### src/rtl/wide_add_pkg.sv
`timescale 1ns/1ps
`default_nettype none
// ============================================================================
// Module  : wide_add_pkg
// Brief   : Shared slice width and FSM state encoding for the wide add
//           sequencer.
// Revision: 1.0 - initial release
// ============================================================================
package wide_add_pkg;

    localparam int SLICE_W = 16;

    typedef enum logic [1:0] {
        IDLE = 2'd0,
        RUN  = 2'd1,
        DONE = 2'd2
    } state_t;

endpackage
`default_nettype wire

### src/rtl/wide_add_sequencer_if.sv
`timescale 1ns/1ps
`default_nettype none
// ============================================================================
// Module  : wide_add_sequencer_if
// Brief   : Operand request / result handshake bundle of the wide add
//           sequencer. in_sub exists only when WIDE_ADD_SUB_EN is defined.
// Revision: 1.0 - initial release
// ============================================================================
interface wide_add_sequencer_if #(
    parameter int WORDS = 4
);
    import wide_add_pkg::*;

    localparam int c_W = SLICE_W * WORDS;

    logic           in_valid;
    logic           in_ready;
    logic [c_W-1:0] in_a;
    logic [c_W-1:0] in_b;
    logic           in_cin;
`ifdef WIDE_ADD_SUB_EN
    logic           in_sub;
`endif
    logic           out_valid;
    logic           out_ready;
    logic [c_W-1:0] out_sum;
    logic           out_cout;

    modport master (
        output in_valid, in_a, in_b, in_cin,
`ifdef WIDE_ADD_SUB_EN
        output in_sub,
`endif
        output out_ready,
        input  in_ready, out_valid, out_sum, out_cout
    );

    modport slave (
        input  in_valid, in_a, in_b, in_cin,
`ifdef WIDE_ADD_SUB_EN
        input  in_sub,
`endif
        input  out_ready,
        output in_ready, out_valid, out_sum, out_cout
    );

endinterface
`default_nettype wire

### src/rtl/wide_add_sequencer.sv
`timescale 1ns/1ps
`default_nettype none
// ============================================================================
// Module  : wide_add_sequencer
// Brief   : Multi-precision adder sequencing one 16-bit slice per cycle through
//           an external combinational adder. Define WIDE_ADD_SUB_EN for A-B.
// Revision: 1.0 - initial release
// ============================================================================
module wide_add_sequencer
    import wide_add_pkg::*;
#(
    parameter int WORDS = 4
) (
    input  wire                clk,
    input  wire                rst,
    wide_add_sequencer_if.slave bus,
    output logic [SLICE_W-1:0] add_x,
    output logic [SLICE_W-1:0] add_y,
    output logic               add_cin,
    input  wire  [SLICE_W-1:0] add_sum,
    input  wire                add_cout
);

    localparam int                c_W     = SLICE_W * WORDS;
    localparam int                c_IDX_W = (WORDS > 1) ? $clog2(WORDS) : 1;
    localparam logic [c_IDX_W-1:0] c_LAST = c_IDX_W'(WORDS - 1);

    state_t             r_state;
    logic [c_W-1:0]     r_a;
    logic [c_W-1:0]     r_b;
    logic [c_W-1:0]     r_sum;
    logic               r_carry;
    logic               r_cout;
    logic [c_IDX_W-1:0] r_idx;
    logic               r_in_ready;
    logic               r_out_valid;

    assign bus.in_ready  = r_in_ready;
    assign bus.out_valid = r_out_valid;
    assign bus.out_sum   = r_sum;
    assign bus.out_cout  = r_cout;

    // Adder operands are forced to zero whenever no slice is in flight.
    always_comb begin
        add_x   = '0;
        add_y   = '0;
        add_cin = 1'b0;
        if (r_state == RUN) begin
            add_x   = r_a[SLICE_W*r_idx +: SLICE_W];
            add_y   = r_b[SLICE_W*r_idx +: SLICE_W];
            add_cin = r_carry;
        end
    end

    always_ff @(posedge clk) begin
        if (rst) begin
            r_state     <= IDLE;
            r_a         <= '0;
            r_b         <= '0;
            r_sum       <= '0;
            r_carry     <= 1'b0;
            r_cout      <= 1'b0;
            r_idx       <= '0;
            r_in_ready  <= 1'b1;
            r_out_valid <= 1'b0;
        end else begin
            case (r_state)
                IDLE: begin
                    if (bus.in_valid) begin
                        r_a <= bus.in_a;
`ifdef WIDE_ADD_SUB_EN
                        // Two's-complement subtract: invert B and force carry-in.
                        if (bus.in_sub) begin
                            r_b     <= ~bus.in_b;
                            r_carry <= 1'b1;
                        end else begin
                            r_b     <= bus.in_b;
                            r_carry <= bus.in_cin;
                        end
`else
                        r_b     <= bus.in_b;
                        r_carry <= bus.in_cin;
`endif
                        r_idx      <= '0;
                        r_in_ready <= 1'b0;
                        r_state    <= RUN;
                    end
                end
                RUN: begin
                    r_sum[SLICE_W*r_idx +: SLICE_W] <= add_sum;
                    r_carry <= add_cout;
                    if (r_idx == c_LAST) begin
                        r_cout      <= add_cout;
                        r_idx       <= '0;
                        r_out_valid <= 1'b1;
                        r_state     <= DONE;
                    end else begin
                        r_idx <= r_idx + c_IDX_W'(1);
                    end
                end
                DONE: begin
                    if (bus.out_ready) begin
                        r_out_valid <= 1'b0;
                        r_in_ready  <= 1'b1;
                        r_state     <= IDLE;
                    end
                end
                default: begin
                    r_state     <= IDLE;
                    r_in_ready  <= 1'b1;
                    r_out_valid <= 1'b0;
                end
            endcase
        end
    end

endmodule
`default_nettype wire

### src/flat_wrapper.sv
// flat-port wrapper written by rule: the top's interface ports become plain ports
module wide_add_sequencer_flat import wide_add_pkg::*;
#(
    parameter int WORDS = 4
)
  (clk, rst, add_x, add_y, add_cin, add_sum, add_cout, bus_in_valid, bus_in_a, bus_in_b, bus_in_cin, bus_out_ready, bus_in_ready, bus_out_valid, bus_out_sum, bus_out_cout);
  wide_add_sequencer_if #(.WORDS(WORDS)) bus_i ();
  input  wire clk;
  input  wire rst;
  output logic [SLICE_W-1:0] add_x;
  output logic [SLICE_W-1:0] add_y;
  output logic add_cin;
  input  wire  [SLICE_W-1:0] add_sum;
  input  wire add_cout;
  input wire logic [$bits(bus_i.in_valid)-1:0] bus_in_valid;
  input wire logic [$bits(bus_i.in_a)-1:0] bus_in_a;
  input wire logic [$bits(bus_i.in_b)-1:0] bus_in_b;
  input wire logic [$bits(bus_i.in_cin)-1:0] bus_in_cin;
  input wire logic [$bits(bus_i.out_ready)-1:0] bus_out_ready;
  output wire logic [$bits(bus_i.in_ready)-1:0] bus_in_ready;
  output wire logic [$bits(bus_i.out_valid)-1:0] bus_out_valid;
  output wire logic [$bits(bus_i.out_sum)-1:0] bus_out_sum;
  output wire logic [$bits(bus_i.out_cout)-1:0] bus_out_cout;
  assign bus_i.in_valid = bus_in_valid;
  assign bus_i.in_a = bus_in_a;
  assign bus_i.in_b = bus_in_b;
  assign bus_i.in_cin = bus_in_cin;
  assign bus_i.out_ready = bus_out_ready;
  assign bus_in_ready = bus_i.in_ready;
  assign bus_out_valid = bus_i.out_valid;
  assign bus_out_sum = bus_i.out_sum;
  assign bus_out_cout = bus_i.out_cout;
  wide_add_sequencer #(.WORDS(WORDS)) u_core (.clk(clk), .rst(rst), .bus(bus_i), .add_x(add_x), .add_y(add_y), .add_cin(add_cin), .add_sum(add_sum), .add_cout(add_cout));
endmodule
### config.mk
export PLATFORM = asap7
export DESIGN_NAME = wide_add_sequencer_flat
export DESIGN_NICKNAME = d
export VERILOG_FILES = /design/src/rtl/wide_add_pkg.sv /design/src/rtl/wide_add_sequencer_if.sv /design/src/rtl/wide_add_sequencer.sv /design/src/flat_wrapper.sv
export SDC_FILE = /design/constraint.sdc
export NUM_CORES = 1
export LEC_CHECK = 0
export BUFFER_PORTS_ARGS = -buffer_cell BUFx2_ASAP7_75t_R
export CAP_MARGIN = 30
export CORE_UTILIZATION = 55
export CORNER = TC
export DETAILED_ROUTE_END_ITERATION = 10
export PLACE_DENSITY = 0.82
export SYNTH_ARGS = -nofsm -noshare
export SYNTH_HDL_FRONTEND = slang
export SYNTH_SLANG_ARGS = --single-unit
### constraint.sdc
# times in ps, capacitances in fF
create_clock -name clk -period 350 [get_ports clk]
set_input_delay 105 -clock clk [delete_from_list [all_inputs] [get_ports clk]]
set_output_delay 105 -clock clk [all_outputs]
set_load 1 [all_outputs]
==> results of run 1 <==
repair_timing:
action | 4_1_cts | 5_1_grt
gates resized for setup | 23 | 1
setup buffers | 2 | 0
endpoints found under the setup margin | 32 | 32
pin swaps | 1 | 0
gates cloned | 6 | 0
state kept, by name (all words and copies together), names as in the netlist:
name / cells
u_core.bus.in_ready: 1
u_core.bus.out_cout: 1
u_core.bus.out_sum: 64
u_core.bus.out_valid: 1
u_core.r_a: 64
u_core.r_b: 64
u_core.r_carry: 1
u_core.r_idx: 2
u_core.r_state: 2
per-layer routing:
metal | up-vias | wire length, um
M6 | 0 | 0
M4 | 151 | 374
M7 | - | 0
M3 | 647 | 1430
M2 | 5145 | 1130
M5 | 0 | 153
M1 | 3856 | -
synth_stat cells (all sizes together):
cell type	instances
AO32	1
OA211	228
OA21	51
AO21	17
DFFHQN	200
OR2	1
AND4	2
AND3	18
NOR2	34
AND2	17
INV	139
AOI21	1
BUF	89
NAND2	228
OR3	3
OR4	3
OAI21	1
per-stage QoR:
step	cell area (sq um)	setup WS (ps)
after floorplan	134	39.9
after global placement	149	30.9
after detailed placement	149	27.4
after CTS	158	-56.5
after global routing	158	-66.7
final	158	-56.1
worst register-to-register path, delay by kind of cell, from the launching register on:
| family | cells | stage delay, ps |
|---|---|---|
| AO/OA/AOI/OAI | 1 | 27 |
| buffers and inverters | 3 | 103 |
| flip-flops | 1 | 75 |
| AND/OR/NAND/NOR | 2 | 89 |
report_power, final:
group / total, mW / internal, mW / switching [mW]
sequential: 0.766 / 0.730 / 0.0355
clock: 0.546 / 0.263 / 0.283
combinational: 0.282 / 0.154 / 0.128
total: 1.59 / 1.15 / 0.446
area by class of cell:
class,count,share of cell area
Inverter,139,0.0389
Clock inverter,11,0.0159
Multi-Input combinational cell,605,0.383
Clock buffer,21,0.0256
Tap cell,114,0.0210
Timing Repair Buffer,277,0.146
Sequential cell,200,0.369
cells by family after synthesis:
family                 after synthesis  synth area share
AND/OR/NAND/NOR                    306             0.200
flip-flops                         200             0.434
AO/OA/AOI/OAI                      299             0.250
buffers and inverters              228             0.116
how the worst max path moves through the flow:
stage	slack, ps	startpoint	depth (start not counted)	end
final	-56	u_core.r_idx[0]	5	add_x[8]
after global routing	-67	u_core.r_idx[0]	6	add_y[4]
after floorplan	40	u_core.r_idx[0]	6	add_x[10]
after global placement	31	u_core.r_state[0]	4	add_y[15]
after detailed placement	27	u_core.r_idx[0]	5	add_x[11]
after CTS	-57	u_core.r_idx[0]	6	add_x[2]
==> results.cfg, run 1 <==
[floorplan]
die_h_um = 17.6
die_x_um = 17.6
core_sq_um = 239
die-area_sq_um = 311
start_util = 0.561
ios = 250
rows = 57

[final_layout]
post-route-util = 0.661
nNetsFinal = 1390
post_route_cells_drive_above_1_share = 0.489
area_growth_pct = 17.7
seqCellArea_sq_um = 58.3
nFillCells = 1237
multi_input_area_sq_um = 60.7
final_cells = 1367
diodes = 0
final_common_cell = BUFx2
final_cell_mix = BUFx2 (247), OA211x2 (228), NAND2x1 (226), DFFHQNx1 (199), INVx1 (136)

[sta]
timing_hold_violations_final = 0
drv_slew = 0
fin_setup_tns_ps = -1721
holdWs_ps = 47.3
max_freq_mhz = 2460
period_minus_slack_ps = 406
worst_slew_pin_slew_ps = 121
period_share = 1.16
rsz0062_at_grt = yes
timing.slew.headroom = 0.621
final-setup-viol-count = 32
finalClockSkew_ps = 5.82
finalWorstSetupSlack_ps = -56.1

[pwr]
p_per_area_mw_per_mm2 = 10100
ir_drop_mv = 3.91
totalPowerFinal_mw = 1.59
leakage_nw = 146

[clock_tree]
cts_tree = built
clk_pin_slew_worst_paths_ps = 22
ctsRootBufferMaster = BUFx4
hold_buffers = 0
cts_buffers = 17
clock_path_buffers = 2
clkLatencyLatePin_ps = 86
cts.sinks = 200
htree_levels = 4

[critical_path]
path_cells = BUFx12f, BUFx6f, OA211x2, OA21x2, BUFx2
timing.rr.start = u_core.r_idx[0]
path_buf_inv = 3
cp.arrival_ps = 301
critPathLaunchType = flop
crit_fanout = 19
required_ps = 245
end_kind = output port
reg2reg_depth = 6
cpPeakStageDelay_ps = 75
cp_top_family = buffers and inverters
reg2reg_slack_ps = 43
critPathSlowestCell = DFFHQNx3
critical_path_class = flop to output port
crit-reg2reg-capture = u_core.bus.out_sum[50]

[drt]
dr.pass1.iters = 4
vias = 9799
wirelength_um = 3080
vias_per_cell = 7.17
drc = 0
drt_first_iter_violations = 337
avgRoutedWirePerCell_um = 2.26
ant_nets = 0

[global_route]
globalRoutem4Util = 0.0571
grt_overflow = 0
grt_pass1_wl_um = 4730
grt.total_usage = 0.120
grt_max_degree = 149
top_usage_layer = M2
grt_pass1_vias = 9344
use_m2 = 0.266
use_m3 = 0.229

[flow_run]
drv_cap = 0

[outcome]
violations = negative setup slack
status = finished, violations left

[hold_path]
hp-class = primary input to flop
hp-start = bus_in_a[19]
holdPathEnd = u_core.r_a[19]
worstHoldPathCells = 2

[place]
dpl.cell_count = 1327
dp_hpwl_um = 2170
io_buffers = 249
gp_congestion = 0.590

[yosys]
synth_area_leaders = DFFHQNx1 (43%), OA211x2 (20%), NAND2x1 (15%)
synth_top_area_frac = 0.434
ys_types = 24
avgSynthCellArea_sq_um = 0.130
ys.warnings.count = 1
synth_nets = 1183
seq_area_frac_synth = 0.434
ys_seq_elements = 200
yosys.area.top_type = DFFHQNx1
syn_inst = 1033
syn_area_sq_um = 134
Note: power is estimated with default switching activity, not from simulation.
==> run 2: changes to the inputs <==
--- a/config.mk
+++ b/config.mk
@@ -9,6 +9,7 @@
 export CAP_MARGIN = 30
 export CORE_UTILIZATION = 55
 export CORNER = TC
+export CTS_CLUSTER_SIZE = 24
 export DETAILED_ROUTE_END_ITERATION = 10
 export PLACE_DENSITY = 0.82
 export SYNTH_ARGS = -nofsm -noshare
==> constraint.sdc (replaced) <==
# times in ps, capacitances in fF
create_clock -name clk -period 424 [get_ports clk]
set_input_delay 127.2 -clock clk [delete_from_list [all_inputs] [get_ports clk]]
set_output_delay 127.2 -clock clk [all_outputs]
set_load 1 [all_outputs]
==> run 2 against run 1 <==
The flow still finishes with violations (negative setup slack). Sequential cell count did not move. Global-route usage decreased by 0.25 points. Register-to-register slack better by 54 ps. Wire length rose by 2.8%. Combinational power fell by 12%. Via count increased by 1.2%. Non-clock buffer count rose by 2. Clock power down 17%. Total power is 16% lower. Clock skew fell by 1.1 ps. Critical path depth unchanged. Critical path type unchanged. Largest power group unchanged.
==> results.cfg, run 2 (synthesis results as in run 1) <==
[outcome]
status = finished, violations left
violations = negative setup slack

[final_layout]
final_common_cell = BUFx2
final_cell_mix = BUFx2 (232), OA211x2 (228), NAND2x1 (205), DFFHQNx1 (198), INVx1 (136)
area_growth_pct = 19.4
diodes = 0
post_route_cells_drive_above_1_share = 0.508
post-route-util = 0.670
stdcell_area_sq_um = 160
nNetsFinal = 1392
final_cells = 1369

[place]
dp_hpwl_um = 2160
post_dp_cell_area_sq_um = 148
dpl.cell_count = 1321
io_buffers = 249
post-place-ws_ps = 62.5
gp_congestion = 0.600

[critical_path]
end_kind = output port
cp_top_family = buffers and inverters
critPathLaunchType = flop
critical_path_class = flop to output port
required_ps = 297
cp.arrival_ps = 313
timing.rr.start = u_core.r_idx[0]
startpoint = u_core.r_idx[0]
cpPeakStageDelay_ps = 79
path_buf_inv = 3
path_cells = BUFx6f, BUFx4, OA211x2, OA21x2, BUFx3
crit_fanout = 6
critPathSlowestCell = DFFHQNx3

[floorplan]
die_x_um = 17.6
die_h_um = 17.6
ios = 250
rows = 57
start_util = 0.561
die-area_sq_um = 311
core_sq_um = 239

[pwr]
ir_drop_mv = 3.87
p_per_area_mw_per_mm2 = 8330
leakage_nw = 150
totalPowerFinal_mw = 1.34

[sta]
worst_slew_pin_slew_ps = 187
fin_setup_tns_ps = -325
holdWs_ps = 70.7
finalClockSkew_ps = 4.74
final-setup-viol-count = 32
timing_hold_violations_final = 0
period_minus_slack_ps = 441
rsz0062_at_grt = yes
max_freq_mhz = 2270
timing.slew.headroom = 0.416
drv_slew = 0
finalWorstSetupSlack_ps = -16.5
period_share = 1.04

[hold_path]
hp-class = primary input to flop
hp-start = bus_in_a[30]

[clock_tree]
cts_buffers = 17
cts.sinks = 200
clock_path_buffers = 2
hold_buffers = 0
ctsRootBufferMaster = BUFx4
clk_pin_slew_worst_paths_ps = 20
cts_tree = built
htree_levels = 4
clkLatencyLatePin_ps = 85

[drt]
ant_nets = 0
dr.pass1.iters = 4
vias = 9917
wirelength_um = 3170
vias_per_cell = 7.24
drc = 0
drt_first_iter_violations = 304
avgRoutedWirePerCell_um = 2.31

[global_route]
grt_pass1_wl_um = 4620
grt_overflow = 0
grt_max_degree = 141
grt_pass1_vias = 9128
grt.total_usage = 0.117

[flow_run]
drv_cap = 0
## run 2: cell count changes in the layout (fill, tap and decap cells not counted), sizes merged
cell     delta
BUF         +1
CKINVDC     -1
INV         +2
## run 2: worst reg2reg max path: cells and delay by family (launching register included)
kind,cells,stage delay [ps]
AND/OR/NAND/NOR,2,93
buffers and inverters,3,79
flip-flops,1,73
AO/OA/AOI/OAI,1,68
## run 2: power breakdown
part	switching (mW)	internal (mW)	total, mW
sequential	0.0309	0.603	0.634
clock	0.232	0.222	0.454
combinational	0.110	0.137	0.247
total	0.373	0.963	1.34
## run 2: final cells by class
class	count	area (sq um)
clock inverter	12	2.41
clock buffer	20	4.08
inverter	139	6.15
timing repair buffer	279	24.2
fill	1233	79.0
sequential	200	58.4
multi-input combinational	605	61.9
tap	114	3.32
## run 2: final timing paths
check,to,slack (ps),depth (start not counted)
setup reg to reg,u_core.r_idx[1],97,6
setup / recovery,add_x[10],-17,5
hold / removal,u_core.r_a[30],71,2
hold reg to reg,u_core.bus.out_valid,72,2
## run 2: layer usage
metal	wire, um	up-vias	share of wire	track usage
M1	-	3860	-	-
M2	1130	5212	0.36	0.260
M3	1470	671	0.47	0.222
M4	389	168	0.12	0.0533
M5	177	6	0.056	0.0426
M6	0	0	0	0
M7	0	-	0	0
## run 2: repair_timing
action | in CTS | in global routing
setup buffers | 2 | 3
endpoints found under the setup margin | 32 | 32
resized for setup | 25 | 43
gates cloned | 4 | 7
pin swaps | 11 | 24
